## config.mk

```make
export PLATFORM = ihp-sg13g2
export DESIGN_NAME = bps_mc_bridge
export DESIGN_NICKNAME = d
export VERILOG_FILES = /design/src/rtl/bps_mc_bridge.sv
export SDC_FILE = /design/constraint.sdc
export NUM_CORES = 2
export LEC_CHECK = 0
export ABC_AREA = 1
export BUFFER_PORTS_ARGS = -buffer_cell sg13g2_buf_2
export CAP_MARGIN = 25
export CORE_MARGIN = 22
export CORE_UTILIZATION = 55
export DETAILED_ROUTE_END_ITERATION = 6
export HOLD_SLACK_MARGIN = 0.06
export PLACE_DENSITY_LB_ADDON = 0.15
export SLEW_MARGIN = 20
export SYNTH_ARGS = -nofsm -noshare
export SYNTH_HDL_FRONTEND = slang
export SYNTH_SLANG_ARGS = --single-unit
```

## constraint.sdc

```tcl
create_clock -name clk -period 3.6 [get_ports clk]
set_clock_uncertainty 0.15 [all_clocks]
set_input_delay 0.36 -clock clk [delete_from_list [all_inputs] [get_ports clk]]
set_output_delay 0.36 -clock clk [all_outputs]
set_load 0.05 [all_outputs]
```

## src/rtl/bps_mc_bridge.sv

```systemverilog
// Request/response buffer between the bps engine and a memory-controller port.
// Define BPS_MC_BRIDGE_STATS_EN to add the stat_ld/stat_st/stat_stall counters.

module bps_mc_bridge #(
    parameter int unsigned REQ_DEPTH = 8,
    parameter int unsigned REQ_SLACK = 2,
    parameter int unsigned MAX_OUT   = 8,
    parameter int unsigned RSP_SLACK = 2
) (
    input  logic        clk,
    input  logic        rst,
    input  logic        up_req_ld,
    input  logic        up_req_st,
    input  logic [47:0] up_req_vadr,
    input  logic [63:0] up_req_wrd_rdctl,
    output logic        up_req_stall,
    output logic        mc_req_ld,
    output logic        mc_req_st,
    output logic [47:0] mc_req_vadr,
    output logic [63:0] mc_req_wrd_rdctl,
    input  logic        mc_req_stall,
    input  logic        mc_rsp_push,
    input  logic [31:0] mc_rsp_rdctl,
    input  logic [63:0] mc_rsp_data,
    output logic        mc_rsp_stall,
    output logic        up_rsp_push,
    output logic [31:0] up_rsp_rdctl,
    output logic [63:0] up_rsp_data,
    input  logic        up_rsp_stall,
    output logic        err
`ifdef BPS_MC_BRIDGE_STATS_EN
    ,
    output logic [31:0] stat_ld,
    output logic [31:0] stat_st,
    output logic [31:0] stat_stall
`endif
);

    localparam int unsigned QA = $clog2(REQ_DEPTH);
    localparam int unsigned QW = QA + 1;
    localparam int unsigned RA = $clog2(MAX_OUT);
    localparam int unsigned RW = RA + 1;
    localparam logic [QW-1:0] REQ_FULL = QW'(REQ_DEPTH);
    localparam logic [QW-1:0] REQ_HI   = QW'(REQ_DEPTH - REQ_SLACK);
    localparam logic [RW-1:0] RSP_FULL = RW'(MAX_OUT);
    localparam logic [RW-1:0] RSP_HI   = RW'(MAX_OUT - RSP_SLACK);

    typedef struct packed {
        logic        st;
        logic        ld;
        logic [47:0] vadr;
        logic [63:0] wrd;
    } req_t;

    typedef struct packed {
        logic [31:0] rdctl;
        logic [63:0] data;
    } rsp_t;

    req_t          req_mem [REQ_DEPTH];
    rsp_t          rsp_mem [MAX_OUT];
    logic [QA-1:0] req_wp, req_rp;
    logic [RA-1:0] rsp_wp, rsp_rp;
    logic [QW-1:0] req_cnt, req_cnt_nxt;
    logic [RW-1:0] rsp_cnt, rsp_cnt_nxt;
    logic [RW-1:0] outstanding, out_nxt;

    req_t req_in, req_head;
    rsp_t rsp_in, rsp_head;
    logic req_valid, req_empty, req_full, req_pop, req_byp, req_wr, req_rd, req_err, ld_iss;
    logic rsp_in_ok, rsp_empty, rsp_full, rsp_pop, rsp_byp, rsp_wr, rsp_rd, rsp_err;

    // An empty FIFO forwards the incoming entry directly, giving one-cycle latency.
    always_comb begin
        req_in      = '{st: up_req_st, ld: up_req_ld, vadr: up_req_vadr, wrd: up_req_wrd_rdctl};
        req_valid   = up_req_ld ^ up_req_st;
        req_empty   = (req_cnt == '0);
        req_full    = (req_cnt == REQ_FULL);
        req_head    = req_empty ? req_in : req_mem[req_rp];
        req_pop     = (!req_empty || req_valid) && !mc_req_stall
                      && (req_head.st || (outstanding < RSP_FULL));
        req_byp     = req_empty && req_pop;
        req_wr      = req_valid && !req_byp && (!req_full || req_pop);
        req_rd      = req_pop && !req_empty;
        req_err     = (up_req_ld && up_req_st) || (req_valid && !req_wr && !req_byp);
        req_cnt_nxt = req_cnt + QW'(req_wr) - QW'(req_rd);
        ld_iss      = req_pop && req_head.ld;

        rsp_in      = '{rdctl: mc_rsp_rdctl, data: mc_rsp_data};
        rsp_in_ok   = mc_rsp_push && (outstanding != '0);
        rsp_empty   = (rsp_cnt == '0);
        rsp_full    = (rsp_cnt == RSP_FULL);
        rsp_head    = rsp_empty ? rsp_in : rsp_mem[rsp_rp];
        rsp_pop     = (!rsp_empty || rsp_in_ok) && !up_rsp_stall;
        rsp_byp     = rsp_empty && rsp_pop;
        rsp_wr      = rsp_in_ok && !rsp_byp && (!rsp_full || rsp_pop);
        rsp_rd      = rsp_pop && !rsp_empty;
        rsp_err     = mc_rsp_push && !rsp_wr && !rsp_byp;
        rsp_cnt_nxt = rsp_cnt + RW'(rsp_wr) - RW'(rsp_rd);
        out_nxt     = outstanding + RW'(ld_iss) - RW'(rsp_pop && (outstanding != '0));
    end

    always_ff @(posedge clk) begin
        if (req_wr) req_mem[req_wp] <= req_in;
        if (rsp_wr) rsp_mem[rsp_wp] <= rsp_in;
    end

    always_ff @(posedge clk) begin
        if (rst) begin
            req_wp           <= '0;
            req_rp           <= '0;
            req_cnt          <= '0;
            rsp_wp           <= '0;
            rsp_rp           <= '0;
            rsp_cnt          <= '0;
            outstanding      <= '0;
            mc_req_ld        <= 1'b0;
            mc_req_st        <= 1'b0;
            mc_req_vadr      <= '0;
            mc_req_wrd_rdctl <= '0;
            up_req_stall     <= 1'b0;
            up_rsp_push      <= 1'b0;
            up_rsp_rdctl     <= '0;
            up_rsp_data      <= '0;
            mc_rsp_stall     <= 1'b0;
            err              <= 1'b0;
        end else begin
            req_wp       <= req_wp + QA'(req_wr);
            req_rp       <= req_rp + QA'(req_rd);
            req_cnt      <= req_cnt_nxt;
            rsp_wp       <= rsp_wp + RA'(rsp_wr);
            rsp_rp       <= rsp_rp + RA'(rsp_rd);
            rsp_cnt      <= rsp_cnt_nxt;
            outstanding  <= out_nxt;
            mc_req_ld    <= ld_iss;
            mc_req_st    <= req_pop && req_head.st;
            if (req_pop) begin
                mc_req_vadr      <= req_head.vadr;
                mc_req_wrd_rdctl <= req_head.wrd;
            end
            up_req_stall <= (req_cnt_nxt >= REQ_HI);
            up_rsp_push  <= rsp_pop;
            if (rsp_pop) begin
                up_rsp_rdctl <= rsp_head.rdctl;
                up_rsp_data  <= rsp_head.data;
            end
            mc_rsp_stall <= (rsp_cnt_nxt >= RSP_HI);
            err          <= err || req_err || rsp_err;
        end
    end

`ifdef BPS_MC_BRIDGE_STATS_EN
    always_ff @(posedge clk) begin
        if (rst) begin
            stat_ld    <= '0;
            stat_st    <= '0;
            stat_stall <= '0;
        end else begin
            stat_ld    <= stat_ld + 32'(ld_iss);
            stat_st    <= stat_st + 32'(req_pop && req_head.st);
            stat_stall <= stat_stall + 32'(!req_empty && mc_req_stall);
        end
    end
`endif

endmodule

```

# [Word level (Yosys, flattened, before mapping)]
# Memory sizes are Yosys's and may differ from the RTL's. A register that Yosys moved wholly into a read port is not among the register bits.
# Index checks and enable logic that the tools add are counted.
[word_totals] reg_bits=238 mem_bits_rw=1680 input_bits=215 out_inout_bits=214 wordCells=84 mem_count=2
[mem_list] name="req_mem" depth=8 width=114 read_ports=1 rd_ports_with_merged_regs=1 write_ports=1 line_no="60" rtl="req_t req_mem [REQ_DEPTH];"
[mem_list] name="rsp_mem" depth=8 width=96 read_ports=1 rd_ports_with_merged_regs=1 write_ports=1 line_no="61" rtl="rsp_t rsp_mem [MAX_OUT];"
[classes] add_sub_neg=10 magnitude_cmp=3 eq_ne=2 n_mux=8 bitwise_logic=1 reduce_logical=41
[op_table] cell="$mux W114" count=1
[op_table] cell="$mux W96" count=1
[op_table] cell="$logic_and A1 B1 Y1" count=20
[op_table] cell="$add A3 B1 Y3" count=4
[op_table] cell="$add A4 B1 Y4" count=3
[op_table] cell="$sub A4 B1 Y4" count=3
[op_table] cell="$logic_not A1 Y1" count=10
[op_table] cell="$eq A4 B4 Y1 const B" count=2
[op_table] cell="$ge A4 B3 Y1 const B" count=2
[op_table] cell="$logic_not A4 Y1" count=2
[op_table] cell="$logic_or A1 B1 Y1" count=8
[op_table] cell="$mux W3" count=2
[op_table] cell="$lt A4 B4 Y1 const B" count=1
[op_table] cell="$mux W1" count=4
[op_table] cell="$reduce_bool A4 Y1" count=1
[op_table] cell="$xor A1 B1 Y1" count=1

# [Longest topological paths before layout]
[depth] word_depth=15 mapped_depth=21 depth_no_buf=18

# [Least setup slack after synthesis]
# Ideal clock, no wire load.
[synth_path] path_kind="flip-flop to flip-flop" startpoint="register req_cnt[1]" endpoint="memory req_mem[3][101] (netlist name)" setup_time_ns=0.127 t_arrival_ns=1.666 required_ns=3.323 setup_slack_ns=1.657 stages_incl_launch_ff=22 path_buffers=8 period_less_slack_ns=1.943 cell_sequence="dfrbpq_1 -> buf_4 -> nor3_2 -> nand2b_2 -> buf_8 -> inv_4 -> buf_8 -> nand2_2 -> nand3_1 -> nand3_1 -> buf_2 -> and2_1 -> nand3_1 -> nand2_2 -> nor2_2 -> nand2_2 -> nor2_2 -> buf_8 -> buf_16 -> buf_16 -> buf_8 -> a21oi_2"
[synth_between] elab_chain_cells=11 elab_cells_between_ends=16 cone_classes="eq/ne: 1; mux: 3; reduce/logical: 12"
[synth_lines] element="start, declared" line_no="64" rtl="logic [QW-1:0] req_cnt, req_cnt_nxt;"
[synth_lines] element="start signal, assigned" line_no="130" rtl="req_cnt <= req_cnt_nxt;"
[synth_lines] element="$logic_not A4 Y1" line_no="77" rtl="req_empty = (req_cnt == '0);"
[synth_lines] element="$logic_not A1 Y1" line_no="80" rtl="req_pop = (!req_empty || req_valid) && !mc_req_stall"
[synth_lines] element="$logic_or A1 B1 Y1" line_no="80"
[synth_lines] element="$logic_and A1 B1 Y1" line_no="80"
[synth_lines] element="$logic_and A1 B1 Y1" line_no="81" rtl="&& (req_head.st || (outstanding < RSP_FULL));"
[synth_lines] element="$logic_and A1 B1 Y1" line_no="82" rtl="req_byp = req_empty && req_pop;"
[synth_lines] element="$logic_not A1 Y1" line_no="83" rtl="req_wr = req_valid && !req_byp && (!req_full || req_pop);"
[synth_lines] element="$logic_and A1 B1 Y1" line_no="83"
[synth_lines] element="$logic_and A1 B1 Y1 *" line_no="83"
[synth_lines] element="$mux W1 *" line_no="104" rtl="if (req_wr) req_mem[req_wp] <= req_in;"
[synth_lines] element="$mux W1 (implied by the code) *" line_no="104"
[synth_lines] element="end, declared" line_no="60"
# Every way passes the cells marked *; elsewhere a longest branch is shown, timed or not.

==> out/results.tsv <==
stage	metric	value	unit
outcome	status	complete, but fails checks	
outcome	failing checks	fanout limit	
yosys	mux share of post-synthesis cell area	0.837	%
clock_network	post-cts sizing count	0	
timing	max-fanout violation count	1	
yosys	Gate Count Post-Synth	10200	
worst_setup_path	crit path max fanout	8	
pwr	Pleak	7250	nW
min_path	Hold Path End	req_mem[2][88]	
detailed_routing	WL final	350000	µm
global_route	grt total ovfl	0	
worst_setup_path	type of origin of the critical path	register	
global_route	first-pass GRT wire length	537000	µm
final_layout	nets@finish	13700	
yosys	Synth Flop Type	dfrbpq_1	
placed_design	port bufs	428	
worst_setup_path	Critical R2R Capture	req_mem[7][104]	
placed_design	DP HPWL	267000	µm
worst_setup_path	CP endpoint kind	register	
yosys	compound-cell area share of the yosys netlist	21.3	%
yosys	simple-gate area share of the yosys netlist	12.9	%
floorplanning	chip height	591	µm
global_route	antenna violations before repair	5	
worst_setup_path	flop2flop setup slack	0.45	ns
timing	max-slew violation count	0	
detailed_routing	DR iter-0 viols	4128	
pwr	Pwr Total	77.4	mW
timing	Worst Max-Slew Pin Slew	0.581	ns
min_path	hold_sp	req_mem[2][88]	
placed_design	pre-CTS setup slack	0.534	ns
clock_network	clock buffer depth	4	
clock_network	post-CTS setup buffers	0	
global_route	largest net degree at the start of global routing	17	
clock_network	H-tree lvl count	6	
worst_setup_path	RR Startpoint	req_rp[0]	
floorplanning	die width	591	µm
yosys	Post-Syn Area	0.165	mm²
floorplanning	FP Rows	144	
yosys	main combinational cell family by area after synthesis	compound AO/OA/AOI/OAI gates	
worst_setup_path	FF-to-FF path depth	19	
detailed_routing	vias	77900	
floorplanning	tap cells	0	
yosys	XOR/XNOR Fraction of Synth Area	0.114	%
floorplanning	Initial Util	55.3	%
timing	minimum clock period	3.15	ns
yosys	Yosys top cell area share	57.0	%
final_layout	area occupied by multi-input gates	0.0579	mm²
timing	unrepaired setup endpoints after global routing	no	
timing	Peak Freq	318	MHz
timing	TNS Setup	0	ns
timing	Rel. slew slack	76.8	%
detailed_routing	Vias/cell	5.79	
floorplanning	I/O pin cnt	429	
global_route	Tot GR Track Use	12.5	%
timing	fin crit share	87.4	%
final_layout	area delta synth->final	22.4	%
worst_setup_path	WS Path Type	register to register	
min_path	HP Class	register to register	
yosys	synth unique cells	34	
pwr	pwr dens	384	mW/mm²
detailed_routing	per-cell routed wire length	26.0	µm
clock_network	Worst-path clk slew	0.02	ns
detailed_routing	ANT nets after route	0	
worst_setup_path	WP data arrival	3.31	ns
final_layout	fill count	14300	
yosys	cell taking the most area after synthesis	dfrbpq_1	
placed_design	Routability Congestion	0.520	
clock_network	root buffer cell	buf_16	
yosys	Ys Warns	1	
clock_network	Post-CTS Hold Fix Bufs	191	
clock_network	clk sinks	1918	
yosys	sequential area share after synthesis	57.0	%
timing	Final Hold Fails	0	
global_route	vias in the first global route	77200	
clock_network	cts bufs inserted	321	
pwr	peak supply drop	0.0177	V
yosys	synth top area cells	dfrbpq_1 (57%), o21ai_1 (14%), nand2_1 (7.6%)	
final_layout	share of cells above drive strength 1	6.38	%
clock_network	CTS tree	built	
yosys	Syn Area/Cell	16.2	µm²
run	max capacitance violation total	0	
final_layout	final core utilization	67.7	%
detailed_routing	first drt pass iteration count	5	
timing	final setup vio count	0	
min_path	hold path cells	2	
final_layout	Reg area	0.0940	mm²
clock_network	worst skew pair latency	0.44	ns
timing	final worst slack	0.454	ns
yosys	flop and latch count out of synthesis	1918	
detailed_routing	DRC Markers	0	
yosys	leading cell types by count after synthesis	o21ai_1 (2606), dfrbpq_1 (1918), nand2_1 (1737)	
floorplanning	die area	0.350	mm²
yosys	most frequent cell after synthesis	o21ai_1	
worst_setup_path	Worst EP required	3.76	ns
floorplanning	core outline area	0.298	mm²
[where the power goes]
part           total [mW]  internal [mW]  switching [mW]
Clock                20.3           13.6            6.64
Combinational        17.2           5.87            11.4
Sequential           39.9           37.8            2.15
Total                77.4           57.3            20.2
[registers in the layout (all words and copies together) (netlist names), 3 cells and up]
name and count:
up_rsp_rdctl 32, req_mem 912, rsp_cnt 4, req_cnt 4, mc_req_wrd_rdctl 64, req_wp 3, outstanding 4, rsp_mem 768
up_rsp_data 64, rsp_wp 3, rsp_rp 3, mc_req_vadr 48, req_rp 3
[placed cells by master, fill, tap and decap left out]
cell type	synthesis	layout
a21o_1	49	49
a21oi_1	956	956
a21oi_2	10	10
a221oi_1	50	50
a22oi_1	113	113
and2_1	7	7
and3_1	1	1
antennanp	0	1
buf_1	489	1211
buf_16	5	337
buf_2	179	474
buf_4	132	13
buf_8	67	6
dfrbpq_1	1918	1918
dlygate4sd3_1	0	191
inv_1	731	731
inv_2	2	3
inv_4	1	1
mux2_1	76	76
nand2_1	1737	1737
nand2_2	6	6
nand2b_1	308	308
nand2b_2	1	1
nand3_1	259	259
nand4_1	5	5
nor2_1	425	425
nor2_2	6	6
nor2b_1	6	6
nor3_1	15	15
nor3_2	1	1
nor4_1	1	1
o21ai_1	2606	2606
or2_1	1	1
tiehi	1	1918
xnor2_1	9	9
xor2_1	4	4
[cells by family (layout without fill, tap and decap cells)]
kind of cell	after synthesis	after routing
compound gates	3784	3784
xor+xnor	13	13
buf+inv	1606	2967
flops	1918	1918
mux	76	76
other cells	1	1919
simple gates	2779	2779
[how the worst max path moves through the flow]
stage,from,end,slack [ns],depth (start not counted)
floorplan,req_cnt[1],req_mem[3][101],1.66,21
global placement,req_rp[0],req_mem[7][54],0.65,19
detailed placement,req_rp[0],req_mem[7][58],0.53,19
CTS,req_rp[0],req_mem[7][104],0.50,19
global route,req_rp[0],req_mem[7][104],0.25,19
finish,req_rp[0],req_mem[7][104],0.45,19
[final cells by class]
type	instances	area share, %
inverters	734	1.99
clock buffers	337	7.58
tie cells	1918	6.90
flip-flops and latches	1918	46.6
repair buffers	1895	8.20
diodes	1	0.00270
multi-input cells	6652	28.7
clock inverters	1	0.00360
[worst max-delay path, cell delays in order (launching register included)]
cell	delay, ns
dfrbpq_1	0.21
buf_1	0.13
buf_1	0.17
nand2_1	0.07
nand3_1	0.10
nand3_1	0.07
nand3_1	0.16
nand3_1	0.11
nand3_1	0.22
and2_1	0.14
nand3_1	0.06
nand2_2	0.09
nor2_2	0.13
nand2_2	0.10
nor2_2	0.33
buf_8	0.21
buf_2	0.18
buf_1	0.20
nor2_1	0.09
a21oi_1	0.08
[routing by layer]
metal | wire length, µm | GRT usage, % | share of wire [%] | vias up
Metal3 | 149000 | 19.4 | 43 | 1988
Metal5 | 14 | 0 | 0.0040 | -
Metal1 | - | - | - | 40100
Metal4 | 15000 | 0.490 | 4.3 | 6
Metal2 | 186000 | 31.1 | 53 | 35700
[metrics by stage]
| stage | area [µm²] | instances | hold WS (ns) |
|---|---|---|---|
| 6_report | 202000 | 13500 | 0.134 |
| 5_1_grt | 202000 | 13500 | 0.0767 |
| 4_1_cts | 202000 | 13500 | 0.0637 |
| 3_5_place_dp | 183000 | 12900 | 0.129 |
| 3_3_place_gp | 183000 | 12900 | 0.124 |
| 2_1_floorplan | 179000 | 12100 | 0.115 |
No activity file was read; power rests on OpenSTA's default activity.
